This design was run with a modified .lib file in place of the original IHP SG13G2 PDK's. Gate delays, capacitances and power were changed (see the excerpt below), so these are not the results of the original IHP SG13G2. The PDK's .lef, .gds and wire RC files are unchanged.

--- src/rtl/rr_burst_arbiter.sv ---
// Round-robin arbiter with a per-owner burst limit and registered one-hot grant.
// Optional owner lock override is compiled in with `define RR_ARB_LOCK_EN.
module rr_burst_arbiter #(
  parameter int CHANNELS  = 8,
  parameter int MAX_BURST = 4
) (
  input  logic                        clk,
  input  logic                        reset,
`ifdef RR_ARB_LOCK_EN
  input  logic                        lock,
`endif
  input  logic [CHANNELS-1:0]         request,
  output logic [CHANNELS-1:0]         grant,
  output logic [$clog2(CHANNELS)-1:0] grant_id,
  output logic                        grant_valid,
  output logic [CHANNELS-1:0]         nextGrant
);

  localparam int IDW = $clog2(CHANNELS);
  localparam int CW  = $clog2(MAX_BURST + 1);
  localparam logic [CW-1:0]       MAX_CNT = CW'(MAX_BURST);
  localparam logic [CW-1:0]       ONE_CNT = CW'(1);
  localparam logic [CHANNELS-1:0] PTR_RST = {1'b1, {(CHANNELS-1){1'b0}}};

  typedef enum logic {IDLE, BUSY} state_e;

  state_e              state_q;
  logic [CHANNELS-1:0] ptr_q;
  logic [CHANNELS-1:0] grant_q;
  logic [IDW-1:0]      grant_id_q;
  logic                grant_valid_q;
  logic [CW-1:0]       count_q;
  logic [CW-1:0]       count_d;

  logic [CHANNELS-1:0] above;
  logic [CHANNELS-1:0] next_grant;
  logic [CHANNELS-1:0] winner;
  logic [IDW-1:0]      winner_id;
  logic                hold_lock;
  logic                owner_req;
  logic                burst_done;
  logic                keep_owner;

`ifdef RR_ARB_LOCK_EN
  assign hold_lock = lock;
`else
  assign hold_lock = 1'b0;
`endif

  // NOTE: every signal assigned in always_comb gets a default first, so no path can infer a latch.
  always_comb begin
    // ptr_q is one-hot: ptr | (ptr - 1) covers the pointer and everything below it.
    above      = request & ~(ptr_q | (ptr_q - CHANNELS'(1)));
    next_grant = (|above) ? above : request;
    winner     = next_grant & (~next_grant + CHANNELS'(1));
    winner_id  = '0;
    for (int i = 0; i < CHANNELS; i++) begin
      if (winner[i]) winner_id = IDW'(i);
    end
  end

  assign owner_req  = |(request & grant_q);
  assign burst_done = (count_q == MAX_CNT) && !hold_lock;
  assign keep_owner = owner_req && !burst_done;
  // Under lock the count saturates rather than wrapping past the limit.
  assign count_d    = (count_q == MAX_CNT) ? MAX_CNT : count_q + ONE_CNT;

  // NOTE: sequential state uses non-blocking assignments so all registers update together at the edge.
  always_ff @(posedge clk or negedge reset) begin
    if (!reset) begin
      state_q       <= IDLE;
      ptr_q         <= PTR_RST;
      grant_q       <= '0;
      grant_id_q    <= '0;
      grant_valid_q <= 1'b0;
      count_q       <= '0;
    end else begin
      case (state_q)
        IDLE: begin
          if (|request) begin
            state_q       <= BUSY;
            ptr_q         <= winner;
            grant_q       <= winner;
            grant_id_q    <= winner_id;
            grant_valid_q <= 1'b1;
            count_q       <= ONE_CNT;
          end
        end
        BUSY: begin
          if (keep_owner) begin
            count_q <= count_d;
          end else if (|request) begin
            // ptr_q already holds the owner, so the winner is the next requester after it.
            ptr_q         <= winner;
            grant_q       <= winner;
            grant_id_q    <= winner_id;
            grant_valid_q <= 1'b1;
            count_q       <= ONE_CNT;
          end else begin
            state_q       <= IDLE;
            grant_q       <= '0;
            grant_id_q    <= '0;
            grant_valid_q <= 1'b0;
            count_q       <= '0;
          end
        end
        default: state_q <= IDLE;
      endcase
    end
  end

  assign grant       = grant_q;
  assign grant_id    = grant_id_q;
  assign grant_valid = grant_valid_q;
  assign nextGrant   = next_grant;

  a_grant_onehot: assert property (@(posedge clk) disable iff (!reset) $onehot0(grant_q));
  a_valid_match:  assert property (@(posedge clk) disable iff (!reset) grant_valid_q == (|grant_q));
  a_count_limit:  assert property (@(posedge clk) disable iff (!reset) count_q <= MAX_CNT);
  a_ptr_onehot:   assert property (@(posedge clk) disable iff (!reset) $onehot(ptr_q));

endmodule

--- config.mk ---
export PLATFORM = ihp-sg13g2
export DESIGN_NAME = rr_burst_arbiter
export DESIGN_NICKNAME = d
export VERILOG_FILES = /design/src/rtl/rr_burst_arbiter.sv
export SDC_FILE = /design/constraint.sdc
export NUM_CORES = 1
export LEC_CHECK = 0
export ABC_AREA = 1
export BUFFER_PORTS_ARGS = -buffer_cell sg13g2_buf_2
export CAP_MARGIN = 20
export CORE_MARGIN = 25
export CORE_UTILIZATION = 49
export DETAILED_ROUTE_END_ITERATION = 7
export LIB_FILES = /design/modified/sg13g2_stdcell_typ_1p20V_25C.lib
export PLACE_DENSITY = 0.85
export SETUP_SLACK_MARGIN = 0.2
export SLEW_MARGIN = 20
export SYNTH_ARGS = -nofsm -noshare
export SYNTH_HDL_FRONTEND = slang
export SYNTH_SLANG_ARGS = --single-unit
--- constraint.sdc ---
create_clock -name clk -period 1.37 [get_ports clk]
set_clock_uncertainty 0.2 [all_clocks]
set_input_delay 0.3425 -clock clk [delete_from_list [all_inputs] [get_ports clk]]
set_output_delay 0.3425 -clock clk [all_outputs]
set_load 0.01 [all_outputs]
--- ihp-sg13g2_excerpts/config.mk ---
# From ihp-sg13g2/config.mk (excerpt)
# The design's config.mk overrides what is set with ?=.
export DONT_USE_CELLS += \
sg13g2_lgcp_1 \
sg13g2_sighold \
sg13g2_slgcp_1 \
sg13g2_dfrbp_2
export CORE_MARGIN ?= 17.5
export PLACE_DENSITY ?= 0.65
export MIN_ROUTING_LAYER    ?= Metal2
export MAX_ROUTING_LAYER    ?= Metal5
--- ihp-sg13g2_excerpts/tech.lef ---
# From ihp-sg13g2/lef/sg13g2_tech.lef (excerpt)
LAYER Metal2
  TYPE ROUTING ;
  DIRECTION VERTICAL ;
  PITCH 0.48 ;
  WIDTH 0.20 ;
END Metal2
LAYER Metal3
  TYPE ROUTING ;
  DIRECTION HORIZONTAL ;
  PITCH 0.42 ;
  WIDTH 0.20 ;
END Metal3
LAYER Metal4
  TYPE ROUTING ;
  DIRECTION VERTICAL ;
  PITCH 0.48 ;
  WIDTH 0.20 ;
END Metal4
LAYER Metal5
  TYPE ROUTING ;
  DIRECTION HORIZONTAL ;
  PITCH 0.42 ;
  WIDTH 0.20 ;
END Metal5
# From ihp-sg13g2/lef/sg13g2_stdcell.lef (excerpt)
SITE CoreSite
  CLASS CORE ;
  SIZE 0.48 BY 3.78 ;
END CoreSite
--- ihp-sg13g2_excerpts/setRC.tcl ---
# From ihp-sg13g2/setRC.tcl (excerpt)
# kohm/um and pF/um, for estimates until the routed wires are extracted.
set_layer_rc -layer Metal2 -resistance 2.53519E-03 -capacitance 1.69121E-04
set_layer_rc -layer Metal3 -resistance 1.54329E-03 -capacitance 1.82832E-04
set_layer_rc -layer Metal4 -resistance 6.31424E-04 -capacitance 1.66454E-04
set_layer_rc -layer Metal5 -resistance 6.84051E-04 -capacitance 8.57431E-05
set_wire_rc -signal -resistance 2.07259E-03 -capacitance 1.73072E-04
set_wire_rc -clock -resistance 2.48603E-03 -capacitance 1.44812E-04
--- ihp-sg13g2_excerpts/modified/cells.lib ---
/* modified .lib: these are not the original PDK's values */
/* Excerpt of the modified library that the flow read. Cells: for some kinds of gate, the type with
   the most instances after synthesis of the first run. It also covers part of the worst setup path
   after synthesis of the first run. Delay tables are given for some arcs of that path, cut to the
   rows and columns near its slews and loads. The other tables are samples, cut to their first index
   points. Other cells, attributes and tables are omitted. */
/* /design/modified/sg13g2_stdcell_typ_1p20V_25C.lib (modified) */
library (sg13g2_stdcell_typ_1p20V_25C) {
  delay_model : table_lookup;
  capacitive_load_unit (1,pf);
  leakage_power_unit : "1pW";
  time_unit : "1ns";
  voltage_unit : "1V";
  input_threshold_pct_fall : 50;
  input_threshold_pct_rise : 50;
  nom_voltage : 1.2;
  output_threshold_pct_fall : 50;
  output_threshold_pct_rise : 50;
  slew_lower_threshold_pct_fall : 20;
  slew_lower_threshold_pct_rise : 20;
  slew_upper_threshold_pct_fall : 80;
  slew_upper_threshold_pct_rise : 80;
  power_lut_template (POWER_7x7ds1) {
    variable_1 : input_transition_time;
    variable_2 : total_output_net_capacitance;
  }
  lu_table_template (TIMING_DELAY_7x7ds1) {
    variable_1 : input_net_transition;
    variable_2 : total_output_net_capacitance;
  }
  power_lut_template (passive_POWER_7x1ds1) {
    variable_1 : input_transition_time;
  }
  cell (sg13g2_a21oi_1) {
    area : 9.072;
    cell_leakage_power : 321.68;
    pin (Y) {
      direction : "output";
      function : "!((A1*A2)+B1)";
      timing () {
        related_pin : "A1";
        timing_sense : negative_unate;
        timing_type : combinational;
        cell_rise (TIMING_DELAY_7x7ds1) {
          index_1 ("0.0186, 0.0966, 0.174");
          index_2 ("0.001, 0.0234");
          values ( \
            "0.0394046, 0.150111", \
            "0.0610242, 0.177376", \
            "0.0728587, 0.2003" \
          );
        }
      }
    }
    pin (A1) {
      direction : "input";
      capacitance : 0.00253169;
    }
    pin (A2) {
      direction : "input";
      capacitance : 0.00256157;
    }
    pin (B1) {
      direction : "input";
      capacitance : 0.00241776;
    }
  }
  cell (sg13g2_and2_1) {
    area : 9.072;
    cell_leakage_power : 199.535;
    pin (X) {
      direction : "output";
      function : "(A*B)";
      timing () {
        related_pin : "A";
        timing_sense : positive_unate;
        timing_type : combinational;
        cell_rise (TIMING_DELAY_7x7ds1) {
          index_1 ("0.0186, 0.0966");
          index_2 ("0.001, 0.0234");
          values ( \
            "0.0543639, 0.110767", \
            "0.0807595, 0.137961" \
          );
        }
      }
    }
    pin (A) {
      direction : "input";
      capacitance : 0.0020849;
    }
    pin (B) {
      direction : "input";
      capacitance : 0.00207962;
    }
  }
  cell (sg13g2_buf_1) {
    area : 7.2576;
    cell_leakage_power : 153.341;
    pin (X) {
      direction : "output";
      function : "A";
      timing () {
        related_pin : "A";
        timing_sense : positive_unate;
        timing_type : combinational;
        cell_rise (TIMING_DELAY_7x7ds1) {
          index_1 ("0.0186, 0.0966, 0.174");
          index_2 ("0.001, 0.0234");
          values ( \
            "0.0422458, 0.0980178", \
            "0.0705282, 0.126844", \
            "0.0882198, 0.145162" \
          );
        }
      }
    }
    pin (A) {
      direction : "input";
      capacitance : 0.00208232;
    }
  }
  cell (sg13g2_dfrbpq_1) {
    area : 48.9888;
    cell_leakage_power : 867.877;
    pin (Q) {
      direction : "output";
      function : "IQ";
      timing () {
        related_pin : "CLK";
        timing_sense : non_unate;
        timing_type : rising_edge;
        cell_rise (TIMING_DELAY_7x7ds1) {
          index_1 ("0.0186, 0.0966, 0.174");
          index_2 ("0.001, 0.0234");
          values ( \
            "0.135991, 0.192754", \
            "0.168678, 0.225941", \
            "0.19101, 0.248168" \
          );
        }
      }
    }
    pin (CLK) {
      direction : "input";
      capacitance : 0.00221574;
      internal_power () {
        rise_power (passive_POWER_7x1ds1) {
          index_1 ("0.0186, 0.0966");
          values ( \
            "0.00972118, 0.00938124" \
          );
        }
      }
    }
    pin (D) {
      direction : "input";
      capacitance : 0.0011357;
    }
    pin (RESET_B) {
      direction : "input";
      capacitance : 0.00406933;
    }
    ff (IQ,IQN) {
      clear : "RESET_B'";
      clocked_on : "CLK";
      next_state : "D";
    }
  }
  cell (sg13g2_inv_1) {
    area : 5.4432;
    cell_leakage_power : 104.585;
    pin (Y) {
      direction : "output";
      function : "!(A)";
      internal_power () {
        related_pin : "A";
        rise_power (POWER_7x7ds1) {
          index_1 ("0.0186, 0.0966");
          index_2 ("0.001, 0.0234, 0.039");
          values ( \
            "0.00110841, 0.00142535, 0.00142099", \
            "0.00110808, 0.00124892, 0.00130488" \
          );
        }
      }
    }
    pin (A) {
      direction : "input";
      capacitance : 0.00226529;
    }
  }
  cell (sg13g2_inv_2) {
    area : 7.2576;
    pin (Y) {
      direction : "output";
      function : "!(A)";
      timing () {
        related_pin : "A";
        timing_sense : negative_unate;
        timing_type : combinational;
        cell_fall (TIMING_DELAY_7x7ds1) {
          index_1 ("0.0966, 0.174");
          index_2 ("0.001, 0.0468, 0.078");
          values ( \
            "0.0256636, 0.0879368, 0.11628", \
            "0.0322216, 0.113392, 0.146709" \
          );
        }
      }
    }
    pin (A) {
      direction : "input";
      capacitance : 0.00448316;
    }
  }
  cell (sg13g2_mux2_1) {
    area : 18.144;
    cell_leakage_power : 342.411;
    pin (X) {
      direction : "output";
      function : "(!S*A0)+(S*A1)";
      timing () {
        related_pin : "A0";
        timing_sense : positive_unate;
        timing_type : combinational;
        cell_rise (TIMING_DELAY_7x7ds1) {
          index_1 ("0.0186, 0.0966, 0.174");
          index_2 ("0.001, 0.0234, 0.039");
          values ( \
            "0.0637652, 0.120764, 0.156591", \
            "0.0924288, 0.149696, 0.185601", \
            "0.111934, 0.169922, 0.205943" \
          );
        }
      }
    }
    pin (A0) {
      direction : "input";
      capacitance : 0.0025303;
    }
    pin (A1) {
      direction : "input";
      capacitance : 0.002625;
    }
    pin (S) {
      direction : "input";
      capacitance : 0.00459578;
    }
  }
  cell (sg13g2_nand2_1) {
    area : 7.2576;
    cell_leakage_power : 208.801;
    pin (Y) {
      direction : "output";
      function : "!(A*B)";
    }
    pin (A) {
      direction : "input";
      capacitance : 0.0024819;
    }
    pin (B) {
      direction : "input";
      capacitance : 0.00256118;
    }
  }
  cell (sg13g2_nand2b_1) {
    area : 9.072;
    pin (Y) {
      direction : "output";
      function : "!(!A_N*B)";
      timing () {
        related_pin : "A_N";
        timing_sense : positive_unate;
        timing_type : combinational;
        cell_rise (TIMING_DELAY_7x7ds1) {
          index_1 ("0.0186, 0.0966");
          index_2 ("0.001, 0.0234");
          values ( \
            "0.0442764, 0.0999286", \
            "0.0726249, 0.128762" \
          );
        }
      }
    }
    pin (A_N) {
      direction : "input";
      capacitance : 0.00192827;
    }
    pin (B) {
      direction : "input";
      capacitance : 0.00260182;
    }
  }
  cell (sg13g2_nor2_1) {
    area : 7.2576;
    cell_leakage_power : 192.383;
    pin (Y) {
      direction : "output";
      function : "!(A+B)";
      internal_power () {
        related_pin : "B";
        rise_power (POWER_7x7ds1) {
          index_1 ("0.0186, 0.0966");
          index_2 ("0.001, 0.0234, 0.039");
          values ( \
            "0.00197527, 0.00234472, 0.00234694", \
            "0.0019015, 0.00212074, 0.00215215" \
          );
        }
      }
    }
    pin (A) {
      direction : "input";
      capacitance : 0.00264539;
    }
    pin (B) {
      direction : "input";
      capacitance : 0.00253958;
    }
  }
  cell (sg13g2_nor3_2) {
    area : 16.3296;
    pin (Y) {
      direction : "output";
      function : "!(A+B+C)";
      timing () {
        related_pin : "A";
        timing_sense : negative_unate;
        timing_type : combinational;
        cell_rise (TIMING_DELAY_7x7ds1) {
          index_1 ("0.0186, 0.0966");
          index_2 ("0.001, 0.0468");
          values ( \
            "0.0523653, 0.205885", \
            "0.0711678, 0.226403" \
          );
        }
      }
    }
    pin (A) {
      direction : "input";
      capacitance : 0.00501093;
    }
    pin (B) {
      direction : "input";
      capacitance : 0.00500407;
    }
    pin (C) {
      direction : "input";
      capacitance : 0.00484751;
    }
  }
  cell (sg13g2_o21ai_1) {
    area : 9.072;
    cell_leakage_power : 312.801;
    pin (Y) {
      direction : "output";
      function : "!((A1+A2)*B1)";
      timing () {
        related_pin : "A2";
        timing_sense : negative_unate;
        timing_type : combinational;
        cell_rise (TIMING_DELAY_7x7ds1) {
          index_1 ("0.0186, 0.0966");
          index_2 ("0.001, 0.0234");
          values ( \
            "0.0631625, 0.233673", \
            "0.0949292, 0.272151" \
          );
        }
      }
    }
    pin (A1) {
      direction : "input";
      capacitance : 0.00306811;
    }
    pin (A2) {
      direction : "input";
      capacitance : 0.00303995;
    }
    pin (B1) {
      direction : "input";
      capacitance : 0.00292076;
    }
  }
}
(results with the modified .lib)
The excerpt's cells in the synthesized netlist of the first run --
Cells by type:
- inv_1 | count 30, area of all instances 163.3 um^2
- nor2_1 | count 27, area of all instances 196.0 um^2
- dfrbpq_1 | count 24, area of all instances 1175.7 um^2
- nand2_1 | count 19, area of all instances 137.9 um^2
- a21oi_1 | count 12, area of all instances 108.9 um^2
- o21ai_1 | count 10, area of all instances 90.7 um^2
- nand2b_1 | count 5, area of all instances 45.4 um^2
- inv_2 | count 3, area of all instances 21.8 um^2
- mux2_1 | count 2, area of all instances 36.3 um^2
- nor3_2 | count 2, area of all instances 32.7 um^2
- and2_1 | count 2, area of all instances 18.1 um^2
- buf_1 | count 2, area of all instances 14.5 um^2
- types not in the excerpt (12) | count 33, area of all instances 344.6 um^2
- all cells | count 171, area of all instances 2385.8 um^2

Cell delays on the worst setup path before layout of the first run --
Ideal clock, no wire load.
Start of the path: path type input -> register, arrival at the input port 0.3425 ns
Arc by arc:
- nand2_1 | arc B->Y, edges fall->rise, input slew 0.0000 ns, fanout 1, output load 0.0026 pF, cell delay 0.0209 ns
- nor2_1 | arc B->Y, edges rise->fall, input slew 0.0205 ns, fanout 1, output load 0.0027 pF, cell delay 0.0198 ns
- nor2_1 | arc A->Y, edges fall->rise, input slew 0.0198 ns, fanout 1, output load 0.0025 pF, cell delay 0.0384 ns
- nand2_1 | arc A->Y, edges rise->fall, input slew 0.0302 ns, fanout 1, output load 0.0025 pF, cell delay 0.0339 ns
- nor2_1 | arc B->Y, edges fall->rise, input slew 0.0248 ns, fanout 1, output load 0.0025 pF, cell delay 0.0347 ns
- nand2_1 | arc A->Y, edges rise->fall, input slew 0.0306 ns, fanout 2, output load 0.0077 pF, cell delay 0.0532 ns
- nor3_2 | arc B->Y, edges fall->rise, input slew 0.0484 ns, fanout 7, output load 0.0195 pF, cell delay 0.1181 ns
- inv_2 | arc A->Y, edges rise->fall, input slew 0.1182 ns, fanout 1, output load 0.0029 pF, cell delay 0.0302 ns
- o21ai_1 | arc A2->Y, edges fall->rise, input slew 0.0204 ns, fanout 3, output load 0.0149 pF, cell delay 0.1697 ns
- inv_1 | arc A->Y, edges rise->fall, input slew 0.1948 ns, fanout 2, output load 0.0076 pF, cell delay 0.0628 ns
- nor3_2 | arc A->Y, edges fall->rise, input slew 0.0454 ns, fanout 2, output load 0.0045 pF, cell delay 0.0705 ns
- nand2b_1 | arc A_N->Y, edges rise->rise, input slew 0.0581 ns, fanout 1, output load 0.0026 pF, cell delay 0.0627 ns
- nor2_1 | arc A->Y, edges rise->fall, input slew 0.0219 ns, fanout 1, output load 0.0048 pF, cell delay 0.0263 ns
- nor2_2 | arc B->Y, edges fall->rise, input slew 0.0196 ns, fanout 1, output load 0.0011 pF, cell delay 0.0238 ns
End of the path: arrival 1.1074 ns, data required time 1.0701 ns, path slack -0.0373 ns

(results with the modified .lib)
==> results of run 1 <==
path summary, 6_finish.rpt:
| kind | to | slack, ns | cells past startpoint |
|---|---|---|---|
| worst min-delay path | count_q[2]$_DFFE_PN0P_ | 0.04 | 2 |
| worst min register to register | count_q[2]$_DFFE_PN0P_ | 0.04 | 2 |
| worst max register to register | ptr_q[1]$_DFFE_PN0P_ | -0.15 | 15 |
| max in group asynchronous | ptr_q[1]$_DFFE_PN0P_ | 0.58 | 2 |
| worst max-delay path | nextGrant[5] | -0.23 | 9 |
| min in group asynchronous | grant_valid$_DFFE_PN0P_ | 0.17 | 1 |
metrics by stage:
step / instances / hold WS (ns) / TNS, ns
after CTS: 262 / 0.0476 / -1.91
final: 270 / 0.0438 / -3.35
after global placement: 247 / 0.0306 / -3.11
after global routing: 270 / 0.0720 / -5.85
after floorplan: 171 / 0.0199 / -0.0670
after detailed placement: 247 / 0.0348 / -3.51
cells in the mapped netlist:
cell type	instances
a21o_1	2
nand4_1	3
nor3_1	5
inv_1	30
nor2b_1	7
a22oi_1	4
nor2_1	27
a21oi_1	12
nand2_1	19
dfrbpq_1	24
and2_1	2
nand2_2	1
buf_1	2
nor3_2	2
mux2_1	2
nor2b_2	1
buf_4	1
nor4_1	2
nand3b_1	2
nor2_2	2
nand2b_1	5
nand3_1	3
inv_2	3
o21ai_1	10
metal layers:
metal / GRT usage [%] / vias up
Metal5: 0 / -
Metal4: 0.133 / 2
Metal3: 8.38 / 98
Metal2: 15.5 / 701
Metal1: - / 761
flip-flops by register name, indices dropped and copies added, names as in the netlist:
signal and flops:
ptr_q 8, grant_id 3, state_q 1, grant 8, count_q 3, grant_valid 1
cell families (layout without fill, tap and decap cells):
group,after synthesis,in the layout,synth area share (%)
compound gates,28,28,11.2
buf+inv,36,135,8.97
flops,24,24,49.3
mux,2,2,1.52
simple gates,81,81,29.0
repair_timing:
| action | CTS | global route |
|---|---|---|
| pin swaps | 20 | 18 |
| setup buffers | 10 | 8 |
| setup endpoints to repair | 28 | 30 |
| resized for setup | 36 | 33 |
worst max-delay path: stages (launching register included):
cell and delay, ns:
dfrbpq_2 0.17, nor2_2 0.07, nand4_1 0.08, buf_2 0.10, nor3_2 0.06, nor2b_2 0.04
nor3_2 0.11, inv_2 0.04, o21ai_1 0.12, buf_2 0.10
layout make-up:
cell class | count | area (um^2) | share of cell area [%]
clock buffers | 5 | 45.4 | 1.30
inverters | 33 | 201 | 5.77
multi-input cells | 111 | 1200 | 34.4
flip-flops and latches | 24 | 1180 | 33.8
repair buffers | 97 | 864 | 24.8
==> summary.md, run 1 <==
| Metric | Value |
|---|---|
| Final period demand of the worst path | 1.60 ns |
| Number of clock sinks | 24 |
| Die ar. | 14300 um^2 |
| Type of the worst setup path | reg -> out |
| Antenna diodes | 0 |
| Crit end category | output pin |
| Post-Place Setup Slack | -0.195 ns |
| Clock root buffer master | buf_2 |
| Clock tree from TritonCTS | done |
| TritonRoute pass-1 iters | 4 |
| Max Clk Rate | 624 MHz |
| Num ports | 30 |
| Required time at the worst-slack endpoint | 0.83 ns |
| Starting utilization of the core area | 50.7% |
| Latest clock arrival within the worst-skew pair | 0.18 ns |
| X dimension of the die | 120 um |
| Startpoint type of the worst setup path | register |
| HP Start | count_q[2]$_DFFE_PN0P_ |
| Post-synthesis register bit count | 24 |
| Fraction of the core area covered by cells at the end of the flow | 74.2% |
| Critical Path Fanout Max | 5 |
| Final instance area | 3490 um^2 |
| Grt total ovfl | 0 |
| Clock slew seen by the registers of the worst setup and hold paths | 0.05 ns |
| Top library cells by usage in the layout, fill and taps aside | buf_1, buf_2, inv_1 |
| Mapped Nets | 181 |
| IO Port Bufs | 29 |
| Die Y | 120 um |
| Hold buffers post-CTS | 0 |
| Leading post-synthesis cells by cell area | dfrbpq_1, nor2_1, inv_1, nand2_1, a21oi_1 |
| Placed wire-length estimate after detailed placement | 4280 um |
| Number of tap cells inserted | 0 |
| Fillers | 206 |
| Worst relative slew slack | 93.3% |
| Metal4 wire length | 489 um |
| Final ANT Viol Nets | 0 |
| Drc violations | 0 |
| Data arrival time of the worst path | 1.06 ns |
| Most area-hungry cell type in the Yosys netlist | dfrbpq_1 |
| Initial DRC count | 151 |
| Area growth, synth to finish | 46.2% |
| Outcome | complete, but fails checks |
| Vias in the first global route | 1399 |
| Worst hold path type | reg -> reg |
| Cells after synthesis | 171 |
| Period utilisation layout | 117% |
| Hold Vio Cnt, Final | 0 |
| Number of buffers added by the clock tree synthesis step | 5 |
| RSZ-0062 raised after global routing | true |
| Count of max-cap constraint violations | 0 |
| Buffer levels on the longest clock path | 2 |
| Metal3 Wirelength | 2370 um |
| Launching point of the worst reg2reg path | ptr_q[0]$_DFFE_PN0P_ |
| Final setup viols | 25 |
| Register area share after synthesis | 49.3% |
| Synthesized cell area | 2390 um^2 |
| Highest routed metal layer | Metal5 |
| Maximum number of pins on one net before global-route repair | 9 |
| Fin nets | 282 |
| Post-place instance area | 3010 um^2 |
| Tightest Pin Transition | 0.167 ns |
| Max H-tree Level | 2 |
| Core Area | 4700 um^2 |
| Final WL | 6410 um |
| Total via count in the routed design | 1562 |
| Violations in the final reports | negative setup slack |
| Count of standard-cell rows | 18 |
| Initial antenna violation count | 0 |
| Average wire per standard cell | 23.7 um |
| Count of final max-slew check failures | 0 |
| Most frequent standard cell in the layout excluding fill and tap cells | buf_1 |
| Share of final-layout standard cells stronger than drive strength 1 | 43.7% |
| Total Routing Usage GR | 5.79% |
| Yosys synthesis warning count | 1 |
| Cell variety after synth | 24 |
| Pins over their fanout limit | 0 |
| Global-route wire length before repair | 8860 um |
| Post-Syn Area per Cell | 14.0 um^2 |
| Critical path launch point | ptr_q[0]$_DFFE_PN0P_ |
| Metal2 wire length | 3530 um |
| Via density | 5.79 |
| Portion of synthesized cell area occupied by the leading cell type | 49.3% |
| Global placer's final weighted congestion | 0.525 |
| Final setup slack of the worst path | -0.232 ns |
Power of run 1 is left out: the tool's default activity adds up to more than one toggle a clock period on the data nets, which glitch-free logic cannot reach.
==> inputs of run 2 (changes only) <==
--- a/config.mk
+++ b/config.mk
@@ -5,11 +5,11 @@
 export SDC_FILE = /design/constraint.sdc
 export NUM_CORES = 1
 export LEC_CHECK = 0
-export ABC_AREA = 1
+export ABC_AREA = 0
 export BUFFER_PORTS_ARGS = -buffer_cell sg13g2_buf_2
 export CAP_MARGIN = 20
 export CORE_MARGIN = 25
-export CORE_UTILIZATION = 49
+export CORE_UTILIZATION = 50
 export DETAILED_ROUTE_END_ITERATION = 7
 export LIB_FILES = /design/modified/sg13g2_stdcell_typ_1p20V_25C.lib
 export PLACE_DENSITY = 0.85
(results with the modified .lib)
==> run 2 against run 1 <==
Against the previous run:
- the flow still finishes with violations (negative setup slack)
- synthesized cell count is 2.9% higher
- routed wire length is 85% higher
- critical path depth is 4 higher
- flip-flop and latch count stayed put
- critical endpoint is now grant[7]$_DFFE_PN0P_
- final cell count is 29% higher
- sequential share of layout area is 7.8 points lower
- register-to-register slack worse by 0.24 ns
- highest routed layer unchanged
- die area is 5.0% higher
==> summary.md, run 2 <==
| Metric | Value |
|---|---|
| Most frequent standard cell in the layout excluding fill and tap cells | buf_1 |
| Max H-tree Level | 2 |
| Placed wire-length estimate after detailed placement | 5670 um |
| Clock network fraction of total power | 5.7% |
| Crit end category | register |
| Number of buffers added by the clock tree synthesis step | 5 |
| Fillers | 112 |
| Worst hold path type | reg -> reg |
| Leakage power summed over all cells | 137 nW |
| Post-place instance area | 3390 um^2 |
| Number of non-filler instances in the completed layout | 347 |
| Post-Syn Area per Cell | 15.0 um^2 |
| Outcome | complete, but fails checks |
| Most used standard cells in the synthesized netlist | dfrbpq_1, nor2_1, a21o_1, nand2_1 |
| Tightest Pin Transition | 0.204 ns |
| Slowest cell delay on critical path | 0.18 ns |
| Period utilisation layout | 128% |
| Max Clk Rate | 569 MHz |
| Final WL | 11900 um |
| Worst relative slew slack | 91.9% |
| Hold buffers post-CTS | 0 |
| Cell with the most instances after synthesis | dfrbpq_1 |
| Final instance area | 4540 um^2 |
| RSZ-0062 raised after global routing | true |
| Cells after synthesis | 176 |
| Critical Path Fanout Max | 4 |
| Total via count in the routed design | 2426 |
| Vias in the first global route | 2143 |
| Cell variety after synth | 29 |
| Count of standard-cell rows | 18 |
| Antenna diodes | 0 |
| Area growth, synth to finish | 71.8% |
| Pins over their fanout limit | 0 |
| Synthesized cell area | 2640 um^2 |
| Int Pwr | 2.26 mW |
| Die Y | 123 um |
| Final setup viols | 27 |
| Num ports | 30 |
| Most area-hungry cell type in the Yosys netlist | dfrbpq_1 |
| Final setup slack of the worst path | -0.388 ns |
| Leading post-synthesis cells by cell area | dfrbpq_1, a21o_1, nor2_1, a21oi_1, o21ai_1 |
| Violations in the final reports | negative setup slack |
| Type of the worst setup path | reg -> reg |
| Via density | 6.99 |
| Final ANT Viol Nets | 0 |
| Power density cells | 882 nW/um^2 |
| Hold Vio Cnt, Final | 0 |
| Clock tree from TritonCTS | done |
| Total buffers and inverters traversed by the critical path | 6 |
| Switching pwr | 1.74 mW |
| Starting utilization of the core area | 54.0% |
| Delay-heaviest family, CP | simple AND/OR/NAND/NOR gates |
| Mapped Nets | 186 |
| Part of the total power dissipated in combinational logic | 63.0% |
| Global-route wire length before repair | 15400 um |
| Top library cells by usage in the layout, fill and taps aside | buf_1, buf_2, dfrbpq_1 |
| Data arrival time of the worst path | 1.62 ns |
| IO Port Bufs | 29 |
| Share of final-layout standard cells stronger than drive strength 1 | 35.7% |
| Grt total ovfl | 0 |
| Multi-input gate area | 1480 um^2 |
| Switching part of the total power | 43.5% |
| TritonRoute pass-1 iters | 5 |
| Inst Count DP | 263 |
| Core Area | 4900 um^2 |
| Final period demand of the worst path | 1.76 ns |
| Maximum number of pins on one net before global-route repair | 9 |
| Critical path, cell by cell | nor4_2, buf_1, a21oi_2, buf_2, buf_1, buf_1, buf_1, or4_1, o21ai_1, nand4_1, buf_1, nor2_2, a21o_1 |
| Count of max-cap constraint violations | 0 |
| Post-Place Setup Slack | -0.191 ns |
| Drc violations | 0 |
| Top_reg_cell synth | dfrbpq_1 |
| Buffer levels on the longest clock path | 2 |
| Latest clock arrival within the worst-skew pair | 0.16 ns |
| Clock root buffer master | buf_4 |
| Register cell area after layout | 1180 um^2 |
| Startpoint type of the worst setup path | register |
| Clock slew seen by the registers of the worst setup and hold paths | 0.04 ns |
| Total Routing Usage GR | 9.06% |
| Sequential Power Share | 31.3% |
| Count of final max-slew check failures | 0 |
| Register area share after synthesis | 44.5% |
| Portion of synthesized cell area occupied by the leading cell type | 44.5% |
| X dimension of the die | 123 um |
| Fin nets | 359 |
| Average wire per standard cell | 34.2 um |
| Final worst hold slack | 0.0576 ns |
| Global placer's final weighted congestion | 0.516 |
| Cell with the biggest individual delay on the critical path | nor4_2 |
| Number of clock sinks | 24 |
| Initial antenna violation count | 0 |
| Initial DRC count | 329 |
| Die ar. | 15100 um^2 |
| Most frequent cell on the critical path | buf_1 |
| Yosys synthesis warning count | 1 |
| Post-synthesis register bit count | 24 |
| Max VDD drop | 9.42 mV |
| Required time at the worst-slack endpoint | 1.23 ns |
| Number of tap cells inserted | 0 |
| Setup TNS Final | -7.75 ns |
-- run 2: cell count changes in the layout (fill, tap and decap cells not counted), moves of 8 or more --
cell and delta:
buf_4 +8, inv_1 -14, buf_1 +53, a21o_1 +14
-- run 2: tightest hold or removal path, cell delays in order (launching register included) --
cell and delay [ns]:
dfrbpq_1 0.16, nand2_1 0.04, nand2_2 0.04
-- run 2: kinds of logic (layout without fill, tap and decap cells) --
kind of cell,after synthesis,count (layout),share of synthesized area [%]
multiplexers,2,2,1.37
buffers and inverters,19,190,5.01
flip-flops,24,24,44.5
AO/OA/AOI/OAI,52,52,21.3
AND/OR/NAND/NOR,79,79,27.9
-- run 2: path summary, 6_finish.rpt --
kind / start / endpoint / slack (ns) / cells after the start
max: ptr_q[3]$_DFFE_PN0P_ / grant[7]$_DFFE_PN0P_ / -0.39 / 13
max in group asynchronous: reset / ptr_q[3]$_DFFE_PN0P_ / 0.59 / 2
max reg2reg: ptr_q[3]$_DFFE_PN0P_ / grant[7]$_DFFE_PN0P_ / -0.39 / 13
min reg2reg: grant_valid$_DFFE_PN0P_ / grant_valid$_DFFE_PN0P_ / 0.06 / 2
min: grant_valid$_DFFE_PN0P_ / grant_valid$_DFFE_PN0P_ / 0.06 / 2
min in group asynchronous: reset / grant_id[0]$_DFFE_PN0P_ / 0.17 / 1
-- run 2: layout make-up --
type | count | area share [%]
clock buffers | 5 | 1.60
inverters | 12 | 1.80
flip-flops and latches | 24 | 26.0
repair buffers | 173 | 37.9
multi-input cells | 133 | 32.7
-- run 2: repair_timing --
item / CTS / global route
pin swaps: 35 / 31
setup buffers: 59 / 20
gates resized for setup: 48 / 33
endpoints found under the setup margin: 31 / 31
-- run 2: metal layers --
| layer | GRT usage [%] | vias up | wire (um) |
|---|---|---|---|
| Metal5 | 0 | - | 139 |
| Metal4 | 2.86 | 30 | 2450 |
| Metal3 | 12.4 | 328 | 4350 |
| Metal2 | 22.5 | 1085 | 4930 |
| Metal1 | - | 983 | - |
-- run 2: per-stage QoR --
stage                     power, mW  util, %
after global routing           4.21     92.7
after CTS                      3.32     87.0
after floorplan                2.11        -
final                          4.01     92.7
after global placement         2.62     69.2
after detailed placement       2.72     69.2
-- run 2: power groups by stage --
stage,registers (mW),clock network [mW],logic (mW)
floorplan,1.24,0,0.873
global placement,1.22,0,1.39
detailed placement,1.24,0,1.48
CTS,1.24,0.212,1.87
global route,1.27,0.251,2.69
finish,1.25,0.227,2.53
Note: power is estimated with default switching activity, not from simulation.
==> inputs of run 3 (changes only) <==
--- a/config.mk
+++ b/config.mk
@@ -13,7 +13,6 @@
 export DETAILED_ROUTE_END_ITERATION = 7
 export LIB_FILES = /design/modified/sg13g2_stdcell_typ_1p20V_25C.lib
 export PLACE_DENSITY = 0.85
-export SETUP_SLACK_MARGIN = 0.2
 export SLEW_MARGIN = 20
 export SYNTH_ARGS = -nofsm -noshare
 export SYNTH_HDL_FRONTEND = slang
==> constraint.sdc (replaced) <==
create_clock -name clk -period 1.54 [get_ports clk]
set_clock_uncertainty 0.2 [all_clocks]
set_input_delay 0.385 -clock clk [delete_from_list [all_inputs] [get_ports clk]]
set_output_delay 0.385 -clock clk [all_outputs]
set_load 0.01 [all_outputs]
(results with the modified .lib)
==> run 3 against run 2 <==
Against the previous run:
- the run still ends with negative setup slack unresolved
- global-route usage down 3.0 points
- utilization down 20 points
- combinational power down 45%
- die area unchanged
- via count down 31%
- first-iteration DRC count down 40%
- flip-flop and latch count unchanged
- register-to-register slack better by 0.30 ns
- setup slack better by 0.19 ns
- routed wire length down 44%
- final cell count down 21%
- worst hold slack worse by 0.012 ns
- critical path type is now reg -> out
==> summary.md, run 3 (synthesis results as in run 2) <==
| Metric | Value |
|---|---|
| Global placer's final weighted congestion | 0.493 |
| Final ANT Viol Nets | 0 |
| Hold endpoint | grant_valid$_DFFE_PN0P_ |
| Sequential Power Share | 41.6% |
| Depth of the most critical reg-to-reg path | 12 |
| Share of final-layout standard cells stronger than drive strength 1 | 25.2% |
| Int Pwr | 1.66 mW |
| Initial antenna violation count | 0 |
| Part of the total power dissipated in combinational logic | 51.6% |
| Count of final max-slew check failures | 0 |
| Fin nets | 286 |
| Post-place instance area | 3150 um^2 |
| Grt total ovfl | 0 |
| R2r setup slk | -0.09 ns |
| Most frequent standard cell in the layout excluding fill and tap cells | buf_1 |
| Pins over their fanout limit | 0 |
| Buffer levels on the longest clock path | 2 |
| Die ar. | 15100 um^2 |
| Core Area | 4900 um^2 |
| Drc violations | 0 |
| Average wire per standard cell | 24.2 um |
| Latest clock arrival within the worst-skew pair | 0.15 ns |
| Tightest Pin Transition | 0.173 ns |
| Outcome | complete, but fails checks |
| HP Start | grant_valid$_DFFE_PN0P_ |
| Worst hold path type | reg -> reg |
| Num ports | 30 |
| Final setup viols | 10 |
| Initial DRC count | 196 |
| R2r endpoint | grant_id[0]$_DFFE_PN0P_ |
| Switching pwr | 1.01 mW |
| Die Y | 123 um |
| Top library cells by usage in the layout, fill and taps aside | buf_1, buf_2, dfrbpq_1 |
| Fillers | 231 |
| Worst relative slew slack | 93.1% |
| Clock slew seen by the registers of the worst setup and hold paths | 0.03 ns |
| Type of the worst setup path | reg -> out |
| Launching point of the worst reg2reg path | ptr_q[2]$_DFFE_PN0P_ |
| Power density cells | 752 nW/um^2 |
| Max Clk Rate | 577 MHz |
| Total via count in the routed design | 1676 |
| TritonRoute pass-1 iters | 4 |
| Data arrival time of the worst path | 1.15 ns |
| Switching part of the total power | 37.7% |
| Global-route wire length before repair | 10600 um |
| RSZ-0062 raised after global routing | true |
| Clock root buffer master | buf_4 |
| Hold Vio Cnt, Final | 0 |
| Leakage power summed over all cells | 221 nW |
| Post-Place Setup Slack | -0.0488 ns |
| Count of standard-cell rows | 18 |
| Number of tap cells inserted | 0 |
| Period utilisation layout | 113% |
| Final instance area | 3550 um^2 |
| Number of clock sinks | 24 |
| Violations in the final reports | negative setup slack |
| Number of buffers added by the clock tree synthesis step | 5 |
| Max H-tree Level | 2 |
| Max VDD drop | 6.98 mV |
| Final period demand of the worst path | 1.73 ns |
| Clock tree from TritonCTS | done |
| Vias in the first global route | 1679 |
| Antenna diodes | 0 |
| Startpoint type of the worst setup path | register |
| Hold buffers post-CTS | 0 |
| Final setup slack of the worst path | -0.193 ns |
| Count of max-cap constraint violations | 0 |
| X dimension of the die | 123 um |
| Clock network fraction of total power | 6.8% |
| Via density | 6.12 |
| Critical Path Fanout Max | 4 |
| Maximum number of pins on one net before global-route repair | 9 |
| Inst Count DP | 239 |
| Number of non-filler instances in the completed layout | 274 |
| IO Port Bufs | 29 |
| Cell count of the worst hold path | 2 |
| Placed wire-length estimate after detailed placement | 4650 um |
| Starting utilization of the core area | 54.0% |
| Area growth, synth to finish | 34.4% |
| Crit end category | output pin |
| Required time at the worst-slack endpoint | 0.95 ns |
| Total Routing Usage GR | 6.07% |
| Final WL | 6620 um |
| Fraction of the core area covered by cells at the end of the flow | 72.5% |
==> run 3: power by group through the flow <==
stage / Combinational, mW / Sequential, mW / Clock, mW
2_1_floorplan: 0.709 / 1.10 / 0
3_3_place_gp: 1.11 / 1.11 / 0
3_5_place_dp: 1.12 / 1.11 / 0
4_1_cts: 1.29 / 1.11 / 0.186
5_1_grt: 1.57 / 1.13 / 0.211
6_report: 1.38 / 1.11 / 0.182
==> run 3: area by class of cell <==
type	count	area (um^2)	area share, %
Sequential cell	24	1180	33.3
Clock buffer	5	72.6	2.04
Inverter	12	67.1	1.89
Timing Repair Buffer	100	831	23.4
Multi-Input combinational cell	133	1400	39.4
==> run 3: through the flow <==
stage                     setup TNS [ns]  total power [mW]  hold slack [ns]
final                             -0.961              2.67           0.0460
after detailed placement          -0.130              2.23           0.0355
after floorplan                        0              1.81           0.0338
after global placement            -0.120              2.21           0.0364
after global routing               -2.35              2.92           0.0651
after CTS                         -0.560              2.58           0.0530
==> run 3: critical path, cell delays in order (launching register included) <==
cell and delay [ns]:
dfrbpq_2 0.17, nor4_2 0.16, a22oi_1 0.11, buf_1 0.07, or3_2 0.12, o21ai_1 0.14, buf_1 0.09, and2_1 0.06
buf_2 0.07
==> run 3: how the worst max path moves through the flow <==
stage                              start      endpoint  slack (ns)
finish              ptr_q[2]$_DFFE_PN0P_  nextGrant[1]       -0.19
floorplan                     request[4]  nextGrant[1]        0.08
global route        ptr_q[2]$_DFFE_PN0P_  nextGrant[1]       -0.26
CTS                 ptr_q[0]$_DFFE_PN0P_  nextGrant[1]       -0.08
detailed placement            request[7]  nextGrant[2]       -0.05
global placement              request[7]  nextGrant[2]       -0.04
==> run 3: metal layers <==
metal   part of all wire, %  wire length (um)  GRT usage [%]  vias up
Metal1                    -                 -              -      833
Metal2                   47              3100           15.2      748
Metal3                   44              2900           9.34       93
Metal4                  8.8               581          0.388        2
Metal5                 0.51                34              0        -
==> run 3: what timing repair did <==
item	CTS	global route
endpoints found under the setup margin	8	16
pin swaps	10	10
setup buffers	35	10
resized for setup	9	18
